--- src/rtl/seq_bin_to_bcd_cnvrt_if.sv ---
// Handshake and digit bus between the converter and its controller/display.
interface seq_bin_to_bcd_cnvrt_if #(
  parameter int WIDTH = 8
);
  logic             start;
  logic [WIDTH-1:0] bin;
  logic             busy;
  logic             done;
  logic [3:0]       hundreds;
  logic [3:0]       tens;
  logic [3:0]       ones;

  modport master (output start, bin, input busy, done, hundreds, tens, ones);
  modport slave  (input start, bin, output busy, done, hundreds, tens, ones);
endinterface

--- src/rtl/seq_bin_to_bcd_cnvrt.sv ---
// Sequential double-dabble binary-to-BCD converter, one input bit per clock.
// Optional macro SEQ_BIN_TO_BCD_LEADING_ZERO_BLANK_EN blanks leading zero digits to 4'hF.
module seq_bin_to_bcd_cnvrt #(
  parameter int WIDTH = 8
) (
  input  logic                     clk,
  input  logic                     clr,
  seq_bin_to_bcd_cnvrt_if.slave    bus
);
  localparam logic [0:0] ST_IDLE  = 1'b0;
  localparam logic [0:0] ST_SHIFT = 1'b1;
  localparam logic [3:0] CNT_LAST = 4'(WIDTH - 1);

  logic [0:0]       state_q, state_d;
  logic [3:0]       cnt_q, cnt_d;
  logic [WIDTH-1:0] sh_q, sh_d;
  logic [11:0]      scr_q, scr_d;
  logic             busy_q, busy_d;
  logic             done_q, done_d;
  logic [3:0]       hun_q, hun_d;
  logic [3:0]       ten_q, ten_d;
  logic [3:0]       one_q, one_d;
  logic [11:0]      adj;
  logic [11:0]      scr_shift;

  always_comb begin
    // add-3 on every digit >= 5 before the shift, all digits in parallel
    adj = scr_q;
    for (int i = 0; i < 3; i++)
      if (scr_q[4*i +: 4] >= 4'd5) adj[4*i +: 4] = scr_q[4*i +: 4] + 4'd3;
    scr_shift = (adj << 1) | {11'b0, sh_q[WIDTH-1]};

    state_d = state_q;
    cnt_d   = cnt_q;
    sh_d    = sh_q;
    scr_d   = scr_q;
    busy_d  = busy_q;
    done_d  = 1'b0;
    hun_d   = hun_q;
    ten_d   = ten_q;
    one_d   = one_q;

    case (state_q)
      ST_IDLE: begin
        if (bus.start) begin
          sh_d    = bus.bin;
          scr_d   = '0;
          cnt_d   = '0;
          busy_d  = 1'b1;
          state_d = ST_SHIFT;
        end
      end
      default: begin
        scr_d = scr_shift;
        sh_d  = sh_q << 1;
        cnt_d = cnt_q + 4'd1;
        if (cnt_q == CNT_LAST) begin
          hun_d   = scr_shift[11:8];
          ten_d   = scr_shift[7:4];
          one_d   = scr_shift[3:0];
`ifdef SEQ_BIN_TO_BCD_LEADING_ZERO_BLANK_EN
          if (scr_shift[11:8] == 4'd0) hun_d = 4'hF;
          if (scr_shift[11:4] == 8'd0) ten_d = 4'hF;
`else
`endif
          done_d  = 1'b1;
          busy_d  = 1'b0;
          state_d = ST_IDLE;
        end
      end
    endcase
  end

  always_ff @(posedge clk) begin
    if (clr) begin
      state_q <= ST_IDLE;
      cnt_q   <= '0;
      sh_q    <= '0;
      scr_q   <= '0;
      busy_q  <= 1'b0;
      done_q  <= 1'b0;
      hun_q   <= '0;
      ten_q   <= '0;
      one_q   <= '0;
    end else begin
      state_q <= state_d;
      cnt_q   <= cnt_d;
      sh_q    <= sh_d;
      scr_q   <= scr_d;
      busy_q  <= busy_d;
      done_q  <= done_d;
      hun_q   <= hun_d;
      ten_q   <= ten_d;
      one_q   <= one_d;
    end
  end

  assign bus.busy     = busy_q;
  assign bus.done     = done_q;
  assign bus.hundreds = hun_q;
  assign bus.tens     = ten_q;
  assign bus.ones     = one_q;
endmodule

--- src/flat_wrapper.sv ---
// flat-port wrapper written by rule: the top's interface ports become plain ports
module seq_bin_to_bcd_cnvrt_flat 
#(
  parameter int WIDTH = 8
)
  (clk, clr, bus_start, bus_bin, bus_busy, bus_done, bus_hundreds, bus_tens, bus_ones);
  seq_bin_to_bcd_cnvrt_if #(.WIDTH(WIDTH)) bus_i ();
  input  logic clk;
  input  logic clr;
  input wire logic [$bits(bus_i.start)-1:0] bus_start;
  input wire logic [$bits(bus_i.bin)-1:0] bus_bin;
  output wire logic [$bits(bus_i.busy)-1:0] bus_busy;
  output wire logic [$bits(bus_i.done)-1:0] bus_done;
  output wire logic [$bits(bus_i.hundreds)-1:0] bus_hundreds;
  output wire logic [$bits(bus_i.tens)-1:0] bus_tens;
  output wire logic [$bits(bus_i.ones)-1:0] bus_ones;
  assign bus_i.start = bus_start;
  assign bus_i.bin = bus_bin;
  assign bus_busy = bus_i.busy;
  assign bus_done = bus_i.done;
  assign bus_hundreds = bus_i.hundreds;
  assign bus_tens = bus_i.tens;
  assign bus_ones = bus_i.ones;
  seq_bin_to_bcd_cnvrt #(.WIDTH(WIDTH)) u_core (.clk(clk), .clr(clr), .bus(bus_i));
endmodule
--- config.mk ---
export PLATFORM = ihp-sg13g2
export DESIGN_NAME = seq_bin_to_bcd_cnvrt_flat
export DESIGN_NICKNAME = d
export VERILOG_FILES = /design/src/rtl/seq_bin_to_bcd_cnvrt_if.sv /design/src/rtl/seq_bin_to_bcd_cnvrt.sv /design/src/flat_wrapper.sv
export SDC_FILE = /design/constraint.sdc
export NUM_CORES = 1
export LEC_CHECK = 0
export ABC_AREA = 1
export BUFFER_PORTS_ARGS = -buffer_cell sg13g2_buf_2
export CAP_MARGIN = 20
export CORE_UTILIZATION = 52
export CTS_BUF_LIST = sg13g2_buf_8
export DETAILED_ROUTE_END_ITERATION = 8
export GPL_TIMING_DRIVEN = 0
export HOLD_SLACK_MARGIN = 0.08
export PLACE_DENSITY_LB_ADDON = 0.15
export SYNTH_ARGS = -nofsm -noshare
export SYNTH_HDL_FRONTEND = slang
export SYNTH_SLANG_ARGS = --single-unit
--- constraint.sdc ---
create_clock -name clk -period 0.9 [get_ports clk]
set_input_delay 0.27 -clock clk [delete_from_list [all_inputs] [get_ports clk]]
set_output_delay 0.27 -clock clk [all_outputs]
set_load 0.05 [all_outputs]
==> impl_metrics.json, run 1 <==
{
  "outcome": "finished, violations left",
  "violations": "setup timing",
  "die_w_um": 114,
  "gr-total-overflow": 0,
  "sw_frac_of_total_pct": 15.2,
  "grt_pass1_wl_um": 9320,
  "routedWlPerCell_um": 20.3,
  "p_int_mw": 3.22,
  "core-area_sq_um": 5990,
  "synth_compound_area_share_pct": 14.2,
  "hold_violations": 0,
  "fin_crit_sh_pct": 108,
  "final_util_pct": 76.0,
  "syn_inst": 207,
  "netlist_area_sq_um": 3280,
  "drt_iter0_drc": 97,
  "p_comb_share_pct": 5.9,
  "fin_crit_ns": 0.968,
  "wl_um": 6280,
  "seq_area_frac_synth_pct": 58.2,
  "avgViaCountPerCell": 5.17,
  "route.detailed.drc": 0,
  "wl_metal4_um": 301,
  "worst_clock_skew_ns": 0.00191,
  "clockBufferDepth": 2,
  "fin_nets": 321,
  "synth_seq_cells": 39,
  "vdd_drop_max_uv": 12400,
  "p_leak_nw": 123,
  "p_seq_share_pct": 63.2,
  "muxShareOfSynthArea_pct": 0,
  "slew-limit-headroom_pct": 90.6,
  "dpl.hpwl_um": 4290,
  "path_clk_slew_ns": 0.03,
  "multi_input_area_sq_um": 1240,
  "grtUsageTotal_pct": 6.68,
  "cts_tree": "done",
  "ys_types": 19,
  "wl_metal3_um": 2350,
  "avgSynthCellArea_sq_um": 15.9,
  "wl_metal2_um": 3630,
  "drive_gt1_share_pct": 30.7,
  "fin_area_sq_um": 4550,
  "cp-end-kind": "register",
  "gp_congestion": 0.486,
  "yosysWarnings": 1,
  "setup_viol": 16,
  "rsz0062_at_grt": "yes",
  "port_buffers": 24,
  "grt_max_degree": 9,
  "die-area_sq_um": 13100,
  "io_pins": 25,
  "min-delay-path-class": "reg -> reg",
  "hold_buffers": 0,
  "crit_type": "reg -> reg",
  "crit_fanout": 8,
  "fp.dieH_um": 114,
  "placed_cell_area_sq_um": 3860,
  "slew_viol_final": 0,
  "synth-simple-area-share_pct": 17.3,
  "start_util_pct": 54.8,
  "vias": 1599,
  "powerDensity_nw_per_um2": 836,
  "setup.worst_path.start_class": "register",
  "clock_latency_ns": 0.17,
  "clockPowerShare_pct": 30.9,
  "fillers": 261,
  "worstPathArrival_ns": 1.01,
  "cts_max_level": 3,
  "cp.required_ns": 0.95,
  "max_freq_mhz": 1030,
  "p_sw_mw": 0.578,
  "synth_xor_area_share_pct": 2.21,
  "grt_pass1_vias": 1499,
  "cts_root_buf": "buf_8",
  "ant_nets": 0,
  "taps": 0,
  "rows": 20,
  "total_power_mw": 3.80,
  "antenna_found_initial": 0,
  "ff_latch_area_sq_um": 1920,
  "clock_sinks": 39,
  "antenna_cells": 0,
  "worst_slack_ns": -0.0678,
  "drv_fanout": 0,
  "maxCapViolations": 0,
  "first_pass_iters": 4,
  "syn2layout_area_growth_pct": 38.5,
  "numCtsBuffers": 9,
  "synth_comb_area_leader": "simple AND/OR/NAND/NOR gates",
  "tightest_slew_ns": 0.236
}
[state kept, by name (all words and copies together) (netlist names)]
| name | count |
|---|---|
| u_core.state_q | 1 |
| u_core.bus.tens | 4 |
| u_core.bus.done | 1 |
| u_core.sh_q | 8 |
| u_core.bus.busy | 1 |
| u_core.bus.ones | 4 |
| u_core.scr_q | 12 |
| u_core.bus.hundreds | 4 |
| u_core.cnt_q | 4 |
[kinds of logic after synthesis]
logic type	after synthesis
compound gates	49
buf+inv	38
other cells	1
simple gates	75
flops	39
xor+xnor	5
[cells in the final DEF (no fill, tap or decap), drive strengths merged]
cell,instances
nor4,1
nand3,5
dfrbpq,39
o21ai,16
nor2b,1
inv,30
nand2,52
buf,72
tiehi,39
a22oi,12
a21oi,21
xnor2,5
nor3,1
nor2,15
[area by class of cell]
cell class              instances  area share [%]
flip-flops and latches         39            42.1
multi-input cells             129            27.3
repair buffers                 55            13.8
tie cells                      39            6.22
clock buffers                   9            4.67
inverters                      29            3.71
plain buffers                   8            2.11
clock inverters                 1           0.120
[timing repair]
item                       4_1_cts  5_1_grt
resized for setup               33       39
setup buffers                   13       10
pin swaps                        2       10
gates cloned                     0        0
setup endpoints to repair       34       31
[path summary, 6_finish.rpt]
path / start / to / slack (ns) / cells after the start
worst max-delay path: u_core.cnt_q[0]$_SDFFE_PP0P_ / u_core.bus.tens[2]$_SDFFE_PP0P_ / -0.07 / 8
worst min-delay path: u_core.bus.ones[2]$_SDFFE_PP0P_ / u_core.bus.ones[2]$_SDFFE_PP0P_ / 0.29 / 2
worst max register to register: u_core.cnt_q[0]$_SDFFE_PP0P_ / u_core.bus.tens[2]$_SDFFE_PP0P_ / -0.07 / 8
worst min register to register: u_core.bus.ones[2]$_SDFFE_PP0P_ / u_core.bus.ones[2]$_SDFFE_PP0P_ / 0.29 / 2
[metal layers]
metal	GRT usage [%]	vias to the layer above	part of all wire (%)
Metal4	0.295	0	4.8
Metal5	0	-	0
Metal1	-	868	-
Metal3	9.18	48	37
Metal2	18.4	683	58
[cell usage after synthesis, drive strengths merged]
master,n,share of area (%)
nor2,15,3.4
nor3,1,0.28
tiehi,1,0.22
nor2b,1,0.28
o21ai,16,4.4
a21oi,21,5.8
inv,29,4.9
nor4,1,0.33
nand3,5,1.4
dfrbpq,39,58
a22oi,12,4.0
buf,9,3.0
nand2,52,12
xnor2,5,2.2
[worst max-delay path, cell delays in order (launching register included)]
cell and delay (ns):
dfrbpq_2 0.18, nand3_1 0.11, inv_2 0.05, nand3_1 0.11, buf_2 0.11, nand2_2 0.06
buf_8 0.09, buf_16 0.07, o21ai_1 0.06
[per-stage QoR]
stage	setup slack, ns	setup TNS, ns	std cells	hold WS [ns]
floorplan	-0.0821	-0.673	245	0.277
global placement	-0.212	-4.19	269	0.287
detailed placement	-0.439	-7.44	278	0.289
CTS	-0.0500	-0.456	299	0.292
global route	-0.131	-2.41	309	0.303
finish	-0.0678	-0.718	309	0.292
[power groups by stage]
stage | clock network, mW | registers (mW) | logic, mW
2_1_floorplan | 0 | 2.42 | 0.0868
3_5_place_dp | 0 | 2.42 | 0.146
5_1_grt | 1.26 | 2.40 | 0.244
4_1_cts | 1.20 | 2.40 | 0.172
6_report | 1.18 | 2.40 | 0.224
3_3_place_gp | 0 | 2.42 | 0.135
No activity file was read; power rests on OpenSTA's default activity.
==> run 2, diff against run 1 <==
--- a/config.mk
+++ b/config.mk
@@ -14,6 +14,7 @@
 export GPL_TIMING_DRIVEN = 0
 export HOLD_SLACK_MARGIN = 0.08
 export PLACE_DENSITY_LB_ADDON = 0.15
+export RECOVER_POWER = 50
 export SYNTH_ARGS = -nofsm -noshare
 export SYNTH_HDL_FRONTEND = slang
 export SYNTH_SLANG_ARGS = --single-unit
==> run 2 against run 1 <==
The flow still finishes with violations (setup timing). Worst hold slack about the same. Sequential share of layout area is 0.12 points higher. Critical path type unchanged. Core utilization decreased by 0.21 points. Clock-buffer cell count did not move. Largest cell class unchanged. Sequential power about the same.
==> impl_metrics.json, run 2 (synthesis gave the netlist of run 1 again) <==
{
  "outcome": "finished, violations left",
  "violations": "setup timing",
  "port_buffers": 24,
  "die_w_um": 114,
  "setup_viol": 16,
  "clock_sinks": 39,
  "drv_fanout": 0,
  "cp.required_ns": 0.95,
  "clockPowerShare_pct": 30.9,
  "slowest_delay_ns": 0.18,
  "placed_cell_area_sq_um": 3860,
  "fin_area_sq_um": 4540,
  "grt_pass1_vias": 1499,
  "grt_pass1_wl_um": 9320,
  "grt-busiest-layer": "Metal2",
  "vias": 1607,
  "clockBufferDepth": 2,
  "antenna_found_initial": 0,
  "hold_buffers": 0,
  "p_seq_share_pct": 63.2,
  "sw_frac_of_total_pct": 15.2,
  "clock_latency_ns": 0.17,
  "antenna_cells": 0,
  "vdd_drop_max_uv": 12800,
  "critPathSlowestCell": "dfrbpq_2",
  "avgViaCountPerCell": 5.20,
  "setup.worst_path.start_class": "register",
  "largest_register_ff_count": 12,
  "top_register": "u_core.scr_q",
  "cts_root_buf": "buf_8",
  "p_int_mw": 3.22,
  "rows": 20,
  "final_common_cell": "tiehi",
  "start_util_pct": 54.8,
  "powerDensity_nw_per_um2": 838,
  "fin_crit_ns": 0.968,
  "worstPathArrival_ns": 1.01,
  "path_clk_slew_ns": 0.03,
  "drt_iter0_drc": 86,
  "slew_viol_final": 0,
  "cts_tree": "done",
  "min-delay-path-class": "reg -> reg",
  "rsz0062_at_grt": "yes",
  "max_freq_mhz": 1030,
  "hold_violations": 0,
  "p_leak_nw": 123,
  "p_comb_share_pct": 5.9,
  "tightest_slew_ns": 0.236,
  "wl_um": 6270,
  "ant_nets": 0,
  "crit_type": "reg -> reg",
  "gp_congestion": 0.486,
  "fin_nets": 321,
  "syn2layout_area_growth_pct": 38.1,
  "slew-limit-headroom_pct": 90.6,
  "mostFrequentLayoutCells": "tiehi (39), dfrbpq_1 (36), nand2_1 (30)",
  "cp-end-kind": "register",
  "crit_fanout": 8,
  "top_regs": "u_core.scr_q: 12 flops, u_core.sh_q: 8 flops",
  "die-area_sq_um": 13100,
  "grtUsageTotal_pct": 6.68,
  "routedWlPerCell_um": 20.3,
  "route.detailed.drc": 0,
  "fp.dieH_um": 114,
  "grt_use_metal4_pct": 0.295,
  "total_power_mw": 3.80,
  "tns_ns": -0.710,
  "first_pass_iters": 4,
  "cts_max_level": 3,
  "numCtsBuffers": 9,
  "grtUsagemetal2_pct": 18.4,
  "fillers": 264,
  "cp_cell_sequence": "nand3_1, inv_2, nand3_1, buf_2, nand2_2, buf_8, buf_16, o21ai_1",
  "fin_crit_sh_pct": 108,
  "core-area_sq_um": 5990,
  "globalRoutemetal3Util_pct": 9.18,
  "dpl.hpwl_um": 4290,
  "path_common_cell": "nand3_1",
  "gr-total-overflow": 0,
  "worst_clock_skew_ns": 0.00191,
  "maxCapViolations": 0,
  "io_pins": 25,
  "taps": 0,
  "worst_slack_ns": -0.0675,
  "p_sw_mw": 0.578,
  "grt_max_degree": 9,
  "drive_gt1_share_pct": 28.5
}
-- run 2: area by class of cell --
| class | count | area [sq um] | share of cell area (%) |
|---|---|---|---|
| clock buffers | 9 | 212 | 4.68 |
| clock inverters | 1 | 5.44 | 0.120 |
| repair buffers | 55 | 613 | 13.5 |
| plain buffers | 8 | 96.2 | 2.12 |
| flip-flops and latches | 39 | 1920 | 42.2 |
| tie cells | 39 | 283 | 6.24 |
| multi-input cells | 129 | 1240 | 27.4 |
| inverters | 29 | 169 | 3.72 |
-- run 2: power by group through the flow --
stage	Sequential [mW]	Combinational (mW)	Clock, mW
after CTS	2.40	0.172	1.20
after floorplan	2.42	0.0868	0
final	2.40	0.224	1.18
after global placement	2.42	0.135	0
after global routing	2.40	0.244	1.26
after detailed placement	2.42	0.146	0
-- run 2: final timing paths --
| check | end | cells past startpoint | from | slack (ns) |
|---|---|---|---|---|
| hold / removal | u_core.bus.ones[2]$_SDFFE_PP0P_ | 2 | u_core.bus.ones[2]$_SDFFE_PP0P_ | 0.29 |
| setup reg to reg | u_core.bus.tens[2]$_SDFFE_PP0P_ | 8 | u_core.cnt_q[0]$_SDFFE_PP0P_ | -0.07 |
| hold reg to reg | u_core.bus.ones[2]$_SDFFE_PP0P_ | 2 | u_core.bus.ones[2]$_SDFFE_PP0P_ | 0.29 |
| setup / recovery | u_core.bus.tens[2]$_SDFFE_PP0P_ | 8 | u_core.cnt_q[0]$_SDFFE_PP0P_ | -0.07 |
-- run 2: worst max-delay path: cells and delay by family (launching register included) --
family                 cells  cell delay, ns
AOI/OAI and AO/OA          1            0.06
DFF                        1            0.18
buffers and inverters      4            0.32
and+or+nand+nor            3            0.28
-- run 2: stage by stage --
step | std cells | hold WS (ns) | setup WS [ns] | util, %
after floorplan | 245 | 0.277 | -0.0821 | -
after global placement | 269 | 0.287 | -0.212 | 63.3
final | 309 | 0.292 | -0.0675 | 75.8
after global routing | 309 | 0.303 | -0.131 | 75.8
after detailed placement | 278 | 0.289 | -0.439 | 64.4
after CTS | 299 | 0.292 | -0.0500 | 71.8
-- run 2: per-layer routing --
metal / up-vias / routed length, um
Metal3: 48 / 2350
Metal4: 0 / 301
Metal2: 692 / 3620
Metal1: 867 / -
Metal5: - / 0
-- run 2: timing repair --
item	in CTS	in global routing
setup endpoints to repair	34	31
setup buffers	13	10
pin swaps	2	10
gates resized for setup	33	39
